### src/rtl/serial_tx_fifo.sv
// Byte FIFO between a CPU-side bus register and a serial transmitter.
// Define SERIAL_TX_FIFO_OVERFLOW_EN to enable the sticky overflow flag.
module serial_tx_fifo #(
  parameter int DEPTH = 16,
  parameter int THRESHOLD_WIDTH = $clog2(DEPTH) + 1
) (
  input  logic                       clk,
  input  logic                       reset,
  input  logic                       flush,
  input  logic                       wr_valid,
  input  logic [7:0]                 wr_data,
  output logic                       wr_ready,
  output logic                       rd_valid,
  output logic [7:0]                 rd_data,
  input  logic                       rd_ready,
  output logic [THRESHOLD_WIDTH-1:0] level,
  input  logic [THRESHOLD_WIDTH-1:0] threshold,
  input  logic                       irq_enable,
  output logic                       irq,
  output logic                       overflow,
  input  logic                       overflow_clear
);

  localparam int AW = $clog2(DEPTH);
  localparam logic [THRESHOLD_WIDTH-1:0] FULL =
    THRESHOLD_WIDTH'(DEPTH);

  logic [7:0]    mem [DEPTH];
  logic [AW-1:0] wr_ptr;
  logic [AW-1:0] rd_ptr;
  logic          push;
  logic          pop;

  assign wr_ready = (level != FULL);
  assign rd_valid = (level != '0);
  assign push     = wr_valid && wr_ready;
  assign pop      = rd_valid && rd_ready;
  assign rd_data  = mem[rd_ptr];
  assign irq      = irq_enable && (level <= threshold);

  always_ff @(posedge clk) begin
    if (!reset || flush) begin
      wr_ptr <= '0;
      rd_ptr <= '0;
      level  <= '0;
    end else begin
      if (push) wr_ptr <= wr_ptr + 1'b1;
      if (pop)  rd_ptr <= rd_ptr + 1'b1;
      case ({push, pop})
        2'b10:   level <= level + 1'b1;
        2'b01:   level <= level - 1'b1;
        default: level <= level;
      endcase
    end
  end

  // Storage is not reset; only valid entries are ever presented.
  always_ff @(posedge clk) begin
    if (reset && !flush && push) mem[wr_ptr] <= wr_data;
  end

`ifdef SERIAL_TX_FIFO_OVERFLOW_EN
  always_ff @(posedge clk) begin
    if (!reset)
      overflow <= 1'b0;
    else if (wr_valid && level == FULL)
      overflow <= 1'b1;
    else if (overflow_clear)
      overflow <= 1'b0;
  end
`else
  logic unused_overflow_clear;
  assign unused_overflow_clear = overflow_clear;
  assign overflow = 1'b0;
`endif

endmodule

### config.mk
export PLATFORM = asap7
export DESIGN_NAME = serial_tx_fifo
export DESIGN_NICKNAME = d
export VERILOG_FILES = /design/src/rtl/serial_tx_fifo.sv
export SDC_FILE = /design/constraint.sdc
export NUM_CORES = 1
export LEC_CHECK = 0
export ABC_AREA = 0
export BUFFER_PORTS_ARGS = -buffer_cell BUFx2_ASAP7_75t_R
export CAP_MARGIN = 20
export CORE_MARGIN = 1.5
export CORE_UTILIZATION = 60
export CORNER = TC
export DETAILED_ROUTE_END_ITERATION = 16
export PLACE_DENSITY = 0.8
export SYNTH_ARGS = -nofsm -noshare
export SYNTH_HDL_FRONTEND = slang
export SYNTH_SLANG_ARGS = --single-unit
### constraint.sdc
# times in ps, capacitances in fF
create_clock -name clk -period 750 [get_ports clk]
set_input_delay 37.5 -clock clk [delete_from_list [all_inputs] [get_ports clk]]
set_output_delay 37.5 -clock clk [all_outputs]
set_load 10 [all_outputs]
==> results of run 1 <==
repair_timing:
item,4_1_cts,5_1_grt
endpoints found under the hold margin,2,0
hold buffers,2,0
setup endpoints to repair,0,0
power by group through the flow:
stage / sequential, uW / combinational, uW / clock, uW
final: 261 / 97.5 / 228
after global routing: 261 / 102 / 236
after floorplan: 264 / 90.3 / 0
after global placement: 268 / 96.1 / 0
after detailed placement: 268 / 97.1 / 0
after CTS: 261 / 97.6 / 229
routing by layer:
layer,vias up,share of wire
M5,0,0.019
M3,369,0.49
M4,42,0.098
M1,2697,-
M2,3771,0.39
M7,-,0
M6,0,0
flip-flops by register name, indices dropped and copies added, names as in the netlist, named ones only:
| register | flops |
|---|---|
| mem | 128 |
| wr_ptr | 4 |
| rd_ptr | 4 |
| level | 5 |
synth_stat cells:
library cell and n:
DFFHQNx1_ASAP7_75t_R 145, NAND2x1_ASAP7_75t_R 112, AO21x1_ASAP7_75t_R 103, NOR2x1_ASAP7_75t_R 80, INVx1_ASAP7_75t_R 74, OA211x2_ASAP7_75t_R 60
OAI21x1_ASAP7_75t_R 42, BUFx2_ASAP7_75t_R 40, OA21x2_ASAP7_75t_R 26, OR3x1_ASAP7_75t_R 20, BUFx3_ASAP7_75t_R 17, AND3x1_ASAP7_75t_R 14
OR2x2_ASAP7_75t_R 13, AND4x1_ASAP7_75t_R 12, BUFx6f_ASAP7_75t_R 12, AND2x2_ASAP7_75t_R 10, AO21x2_ASAP7_75t_R 6, AND5x2_ASAP7_75t_R 3
AOI211x1_ASAP7_75t_R 3, BUFx12f_ASAP7_75t_R 3, BUFx4f_ASAP7_75t_R 3, XNOR2x2_ASAP7_75t_R 3, AND2x6_ASAP7_75t_R 2, AND4x2_ASAP7_75t_R 2
AOI21x1_ASAP7_75t_R 2, FAx1_ASAP7_75t_R 2, OA221x2_ASAP7_75t_R 2, OR5x1_ASAP7_75t_R 2, XOR2x2_ASAP7_75t_R 2, AND5x1_ASAP7_75t_R 1
AO31x2_ASAP7_75t_R 1, INVx2_ASAP7_75t_R 1, INVx3_ASAP7_75t_R 1, INVx8_ASAP7_75t_R 1, MAJx2_ASAP7_75t_R 1, MAJx3_ASAP7_75t_R 1
NAND2x2_ASAP7_75t_R 1, OAI22x1_ASAP7_75t_R 1, OR2x4_ASAP7_75t_R 1, OR4x1_ASAP7_75t_R 1, TIELOx1_ASAP7_75t_R 1
cells by family (layout without fill, tap and decap cells):
kind of cell,count (synthesis),count (layout),share of synthesized area
AO/OA/AOI/OAI,246,246,0.244
adder cells (fa/ha/maj),4,4,0.00649
AND/OR/NAND/NOR,274,274,0.239
buffers and inverters,152,147,0.102
other,1,1,0.000414
flip-flops,145,145,0.400
XOR/XNOR,5,5,0.00760
how the worst max path moves through the flow:
stage               slack [ps]          to  startpoint
global placement           306  rd_data[7]        flop
global route               193  rd_data[7]        flop
finish                     211  rd_data[7]        flop
CTS                        217  rd_data[7]        flop
floorplan                  304    level[3]    level[2]
detailed placement         310  rd_data[7]        flop
layout by cell type (no fill, tap or decap), types with 20 or more instances in the layout:
cell / instances
OR3x1_ASAP7_75t_R: 20
NAND2x1_ASAP7_75t_R: 112
OA21x2_ASAP7_75t_R: 26
AO21x1_ASAP7_75t_R: 103
OAI21x1_ASAP7_75t_R: 42
INVx1_ASAP7_75t_R: 74
BUFx2_ASAP7_75t_R: 38
DFFHQNx1_ASAP7_75t_R: 143
OA211x2_ASAP7_75t_R: 60
NOR2x1_ASAP7_75t_R: 80
per-stage QoR:
stage	area (um^2)	power, uW	std cells	utilization	hold slack, ps
4_1_cts	109	588	918	0.638	2.89
3_3_place_gp	104	364	884	0.605	51.7
6_report	109	586	918	0.638	4.07
2_1_floorplan	106	354	827	-	47.0
5_1_grt	109	599	918	0.638	1.53
3_5_place_dp	104	365	884	0.605	52.3
worst max-delay path, stage by stage, from the launching register on:
cell and delay, ps:
DFFHQNx3_ASAP7_75t_R 141, INVx1_ASAP7_75t_R 82, OA211x2_ASAP7_75t_R 69, OR3x1_ASAP7_75t_R 30
AND3x1_ASAP7_75t_R 19, AO21x1_ASAP7_75t_R 23, BUFx2_ASAP7_75t_R 36
final cells by class:
cell class / count / area, um^2 / area share
Multi-Input combinational cell: 529 / 52.4 / 0.479
Sequential cell: 145 / 42.3 / 0.387
Clock buffer: 24 / 4.68 / 0.0428
Inverter: 77 / 3.51 / 0.0321
Timing Repair Buffer: 38 / 2.80 / 0.0256
Tap cell: 96 / 2.80 / 0.0256
Clock inverter: 8 / 0.773 / 0.00706
Tie cell: 1 / 0.0437 / 0.000400
==> impl.org, run 1 <==
** Synthesis
- Synthesis inferred 145 register bits.
- In the synthesized netlist, the number of instances is 827.
- For this run, the number of Yosys warnings is 1.
- By area the synthesized netlist is led by DFFHQNx1_ASAP7_75t_R 40%, NAND2x1_ASAP7_75t_R 9.3%, AO21x1_ASAP7_75t_R 8.5%, NOR2x1_ASAP7_75t_R 6.6%, OA211x2_ASAP7_75t_R 6.6%.
- Post-synthesis cell type count :: 41
- The average instance in the mapped netlist occupies 0.128 um^2.
- The largest total area in the synthesized netlist belongs to DFFHQNx1_ASAP7_75t_R.
- In this run the cell area of the synthesized design comes to 106 um^2.
- Net count after synthesis :: 849
- The share of synthesized area in the top cell type comes to 0.400.
- The share of the Yosys chip area taken by registers is 0.400.

** STA
- Max Slew Vio Count :: 0
- Maximum clock skew at final layout :: 6.24 ps
- Final cycle utilization of the critical path :: 0.719
- Derived from the worst setup path, the maximum achievable clock frequency is 1.85 GHz.
- Setup total negative slack :: 0 ps
- Smallest setup slack after layout :: 211 ps
- Min Tclk post-route :: 539 ps
- At the pin with the least slew margin, the transition time is 232 ps.
- The final-report hold violation count was 0.
- RSZ-0062 raised after global routing :: no
- Measured against its own limit, the worst slew margin works out to 0.275.
- Setup violations remaining at the end of the flow were counted as 0.

** Floorplan
- From left edge to right edge, the die measures 16.3 um.
- Floorplan row count :: 48
- Std-Cell Core Area :: 171 um^2
- The floorplan step defined a die boundary enclosing 265 um^2.
- Vertical die dimension :: 16.3 um
- Number of primary I/O pins :: 37
- Starting utilization of the core area :: 0.616

** Pwr
- Of the total power, the share spent switching nets is 0.276.
- The share of total power dissipated in the clock network is 0.389.
- Summed over all nets, the switching power comes to 162 uW.
- Worst-case vdd ir drop :: 1820 uV
- Internal Dissipation :: 425 uW
- The share of total power dissipated in combinational logic is 0.166.
- Power share of the sequential group :: 0.445
- Leakage power total :: 0.105 uW
- For this design the ratio of total power to cell area is 5360 nW/um^2.

** Clocking
- TritonCTS clock tree :: built
- The longest clock path from root to sink contains 2 buffers.
- In this run, post-CTS repair resized a total of 0 instances.
- Clock-pin slew was measured on the worst setup and hold paths at 16 ps.
- H-tree lvl count :: 4
- The later pin in the worst-skew pair is clocked with a latency of 85 ps.
- Post-CTS timing repair inserted 0 buffers for setup.
- Number of clock sinks seen by CTS :: 145
- Clock Root Buffer :: BUFx4_ASAP7_75t_R
- In this run, CTS created clock tree buffers numbering 17.

** Global route
- Overall fraction of global-route tracks in use :: 0.0898
- In this run the most used layer during global routing was M2.
- M4 track utilization from global routing :: 0.0245
- In the global route stage, M2 resource usage came out at 0.209.
- Entering global routing, the biggest net connects 64 pins.
- Summed over all layers, the global routing overflow is 0.
- First-pass GRT wire length :: 3070 um
- Number of global-route vias before repair :: 6,347
- Global routing M3 resource utilization :: 0.180

** Routing
- Once detail routing completed, the nets flagged for antenna violations numbered 0.
- M3 routed WL :: 948 um
- Overall via count from detail_route :: 6,879
- Detailed router's first-iteration violation count :: 173
- After detailed routing, the average wire length per cell comes to 2.09 um.
- Using the TritonRoute via totals, the vias-per-cell ratio works out to 7.49.
- M4 WL :: 187 um
- WL final :: 1920 um
- In the routed design, unresolved DRC markers number 0.
- The first detailed-routing pass took 3 iterations.
- For this block, wires on M2 add up to 743 um.

** Setup path
- Required arrival time at the worst endpoint :: 713 ps
- The worst setup path is captured at an output pin.
- Worst-case reg-to-reg path depth :: 11
- Startpoint types :: flop
- The worst register-to-register path begins at level[2].
- Data arrival time of the critical path :: 502 ps
- The critical path is of the flop to output pin type.
- Register-to-register path setup slack :: 317 ps
- Of all nets on the critical path, the largest fanout is 63.
- In this run the critical register-to-register path is captured at level[3].

** Hold path
- Hold Path Depth :: 2
- The startpoint identified for the worst hold timing path is wr_data[6].
- The path with the worst hold slack has its endpoint at mem[0][6].
- The worst hold path belongs to the class input port to flop.

** Place
- Routability-driven placement finished with a final weighted congestion of 0.549.
- Setup slack at placement :: 310 ps
- HPWL reported at the end of detailed placement :: 1260 um
- Port buffering added 34 buffers.

** Finish
- Compared with the post-synthesis result, the final layout area differs by 3.60%.
- Fillcell total :: 899
- Number of antenna repair diodes :: 0
- Layout Nets :: 831
- Ratio of cells with drive above 1 in the final layout :: 0.254

** Run
- Max-cap violations in this run came to 0.

** Run status
- Run status :: finished clean
No activity file was read; power rests on OpenSTA's default activity.
==> run 2, diff against run 1 <==
- CORE_UTILIZATION: 60 -> 56
- PLACE_DENSITY: 0.8 -> 0.79
- clock period: 750 -> 460 ps (I/O delays scaled with it)
==> run 2 against run 1 <==
  * Setup slack got worse by 180 ps
  * Final area rose by 0.91%
  * Critical path depth did not move
  * Via count fell by 0.29%
  * Utilization fell by 4.2 points
  * Wire length fell by 2.9%
  * Largest power group unchanged
  * Global-route usage fell by 0.78 points
  * Worst hold slack improved by 1.3 ps
  * Critical endpoint is now rd_data[3]
  * Die area rose by 5.8%
  * Clock-buffer cell count fell by 2
==> impl.org, run 2 (same netlist as run 1, synthesis figures left out) <==
** Run status
- Run status :: finished clean (unchanged)

** Global route
- Pin count of the biggest net entering global routing :: 93 (was 64)
- The via count of the first global-routing pass is 6,310 (was 6,347).
- The busiest layer in global routing is M2 (unchanged).
- The first-pass GRT wire length came to 3030 um (was 3070 um).
- The M2 capacity usage during global routing is 0.188 (was 0.209).
- The overall track demand over capacity in global routing is 0.0820 (was 0.0898).
- The total global routing overflow is 0 (unchanged).
- The M4 usage came to 0.0216 (was 0.0245).
- Global routing M3 resource utilization :: 0.165 (was 0.180)

** Run
- The number of max-cap violations came to 0 (unchanged).

** Finish
- The fill cell instance count of the final layout came to 939 (was 899).
- The non-filler instance count after layout is 937 (was 918).
- Ratio of cells with drive above 1 in the final layout :: 0.268 (was 0.254)
- Biggest registers after layout :: mem x128, level x5 (unchanged)
- The number of nets at the end of the flow came to 848 (was 831).
- Area added between synthesis and finish :: 4.54% (was 3.60%)
- Register with the highest flop count :: mem (unchanged)
- The final design area excluding fillers was 110 um^2 (was 109 um^2).
- Highest-count cells in the layout ignoring fill and taps: 143 x DFFHQNx1_ASAP7_75t_R, 112 x NAND2x1_ASAP7_75t_R, 103 x AO21x1_ASAP7_75t_R (unchanged).
- Most common cell after layout, fill and taps aside :: DFFHQNx1_ASAP7_75t_R (unchanged)
- Max FFs per register :: 128 (unchanged)
- The antenna cell count is 0 (unchanged).

** Setup path
- The nature of the critical path endpoint was an output pin (unchanged).
- Highest net fanout along the worst path :: 60 (was 63)
- Required arrival time at the worst endpoint :: 437 ps (was 713 ps)
- The critical path class is flop to output pin (unchanged).
- The arrival time at the worst endpoint was 409 ps (was 502 ps).
- Startpoint types :: flop (unchanged)
- Startpoint of the most critical register-to-register path :: level[2] (unchanged)
- Worst-case reg-to-reg path depth :: 11 (unchanged)
- Register-to-register path setup slack :: 50 ps (was 317 ps)
- The end of the worst register-to-register path was level[3] (unchanged).
- The end of the critical path was rd_data[3] (was rd_data[7]).

** Routing
- The routed via count came to 6,859 (was 6,879).
- Remaining number of nets flagged by the antenna check after routing :: 0 (unchanged)
- Number of vias per cell after detailed routing :: 7.32 (was 7.49)
- Number of iterations in the first detailed-routing pass :: 3 (unchanged)
- Detailed router's first-iteration violation count :: 134 (was 173)
- The number of remaining DRC errors came to 0 (unchanged).
- WL final :: 1860 um (was 1920 um)
- The average wire per standard cell came to 1.99 um (was 2.09 um).

** STA
- The sum of negative setup slack came to 0 ps (unchanged).
- The final-report hold violation count came to 0 (unchanged).
- The number of endpoints failing setup at the final stage was 0 (unchanged).
- Final cycle utilization of the critical path :: 0.939
- The tightest slew margin relative to the limit came to 0.384 (was 0.275).
- The setup skew after layout was 6.41 ps (was 6.24 ps).
- RSZ-0062 raised after global routing :: no (unchanged)
- Slew at the pin closest to its max-slew limit :: 197 ps (was 232 ps)
- Based on the critical path, the design can be clocked at up to 2.31 GHz.
- Max Slew Vio Count :: 0 (unchanged)
- After layout, the minimum clock period comes to 432 ps.

** Pwr
- The largest vdd supply drop was 2450 uV (was 1820 uV).
- Leakage power total :: 0.107 uW (was 0.105 uW)
- The total power density per cell area was 8440 nW/um^2 (was 5360 nW/um^2).

** Clocking
- Clock latency on the worst-skew pair :: 84 ps (was 85 ps)
- The number of clock buffers inserted by TritonCTS was 17 (unchanged).
- The clock sink count came to 145 (unchanged).
- The depth of the CTS H-tree came to 4 (unchanged).
- The clock transition at the register clock pins on the worst setup and hold paths after CTS is 18 ps (was 16 ps).
- Clock Root Buffer :: BUFx4_ASAP7_75t_R (unchanged)
- TritonCTS clock tree :: built (unchanged)
- Maximum buffer depth of the clock tree :: 2 (unchanged)

** Floorplan
- The area enclosed by the die boundary is 280 um^2 (was 265 um^2).
- Number of primary I/O pins :: 37 (unchanged)
- The die width is 16.7 um (was 16.3 um).
- The core area came to 185 um^2 (was 171 um^2).
- Vertical die dimension :: 16.7 um (was 16.3 um)
- The placement row count came to 50 (was 48).
- Starting utilization of the core area :: 0.570 (was 0.616)

** Place
- The cell area after placement was 104 um^2 (about the same).
- Final GP Congestion :: 0.551 (was 0.549)
- The number of buffers added on ports is 34 (unchanged).
- The number of placed cells counting well taps came to 893 (was 884).
- The detailed placer's ending HPWL came to 1260 um (about the same).

** Hold path
- The source of the worst hold timing path is wr_data[1] (was wr_data[6]).
- Kind of path behind the tightest hold check :: input port to flop (unchanged)
- The number of stages on the worst hold path is 3 (was 2).
-- run 2: cell count changes in the layout (fill, tap and decap cells not counted) --
cell | before | now
BUFx4f_ASAP7_75t_R | 1 | 2
INVx6_ASAP7_75t_R | 1 | 0
BUFx10_ASAP7_75t_R | 19 | 17
INVx3_ASAP7_75t_R | 3 | 8
BUFx8_ASAP7_75t_R | 0 | 1
BUFx2_ASAP7_75t_R | 38 | 49
INVx5_ASAP7_75t_R | 5 | 1
BUFx3_ASAP7_75t_R | 2 | 6
-- run 2: worst min-delay path by stage --
stage,to,slack (ps)
floorplan,level[4],32
global placement,mem[3][2],52
detailed placement,mem[7][1],52
CTS,wr_ptr[3],3
global route,wr_ptr[3],2
finish,mem[10][1],5
-- run 2: stage by stage --
| step | power (uW) | worst slack [ps] | hold slack [ps] | utilization |
|---|---|---|---|---|
| after floorplan | 577 | 14.1 | 32.5 | - |
| after CTS | 935 | 26.1 | 2.99 | 0.596 |
| after global routing | 953 | 16.4 | 2.13 | 0.596 |
| final | 932 | 27.9 | 5.38 | 0.596 |
| after detailed placement | 597 | 48.2 | 52.2 | 0.564 |
| after global placement | 595 | 56.3 | 51.7 | 0.564 |
-- run 2: power breakdown --
| group | switching [uW] | internal, uW | total (uW) |
|---|---|---|---|
| sequential | 15.8 | 405 | 420 |
| combinational | 95.2 | 72.2 | 167 |
| clock | 145 | 199 | 344 |
| total | 256 | 676 | 932 |
-- run 2: repair_timing --
action / 4_1_cts / 5_1_grt
gates resized for setup: 0 / 1
setup buffers: 0 / 0
hold endpoints to repair: 132 / 0
setup endpoints to repair: 0 / 8
hold buffers: 14 / 0
-- run 2: area by class of cell --
class	count	area, um^2	share of cell area
tie cells	1	0.0437	0.000396
repair buffers	55	4.20	0.0380
multi-input cells	529	52.4	0.475
clock buffers	22	4.32	0.0391
well taps	100	2.92	0.0264
inverters	77	3.51	0.0318
flip-flops and latches	145	42.3	0.383
clock inverters	8	0.612	0.00555
-- run 2: worst max-delay path, cell delays in order, from the launching register on --
cell and delay (ps):
DFFHQNx2_ASAP7_75t_R 60, BUFx3_ASAP7_75t_R 66, OA211x2_ASAP7_75t_R 73, OA21x2_ASAP7_75t_R 27, AO21x1_ASAP7_75t_R 26, AO21x1_ASAP7_75t_R 24
BUFx2_ASAP7_75t_R 36
-- run 2: layer usage --
metal / up-vias / routed length (um)
M7: - / 0
M6: 0 / 0
M5: 0 / 52
M4: 44 / 152
M3: 340 / 938
M2: 3746 / 717
M1: 2729 / -
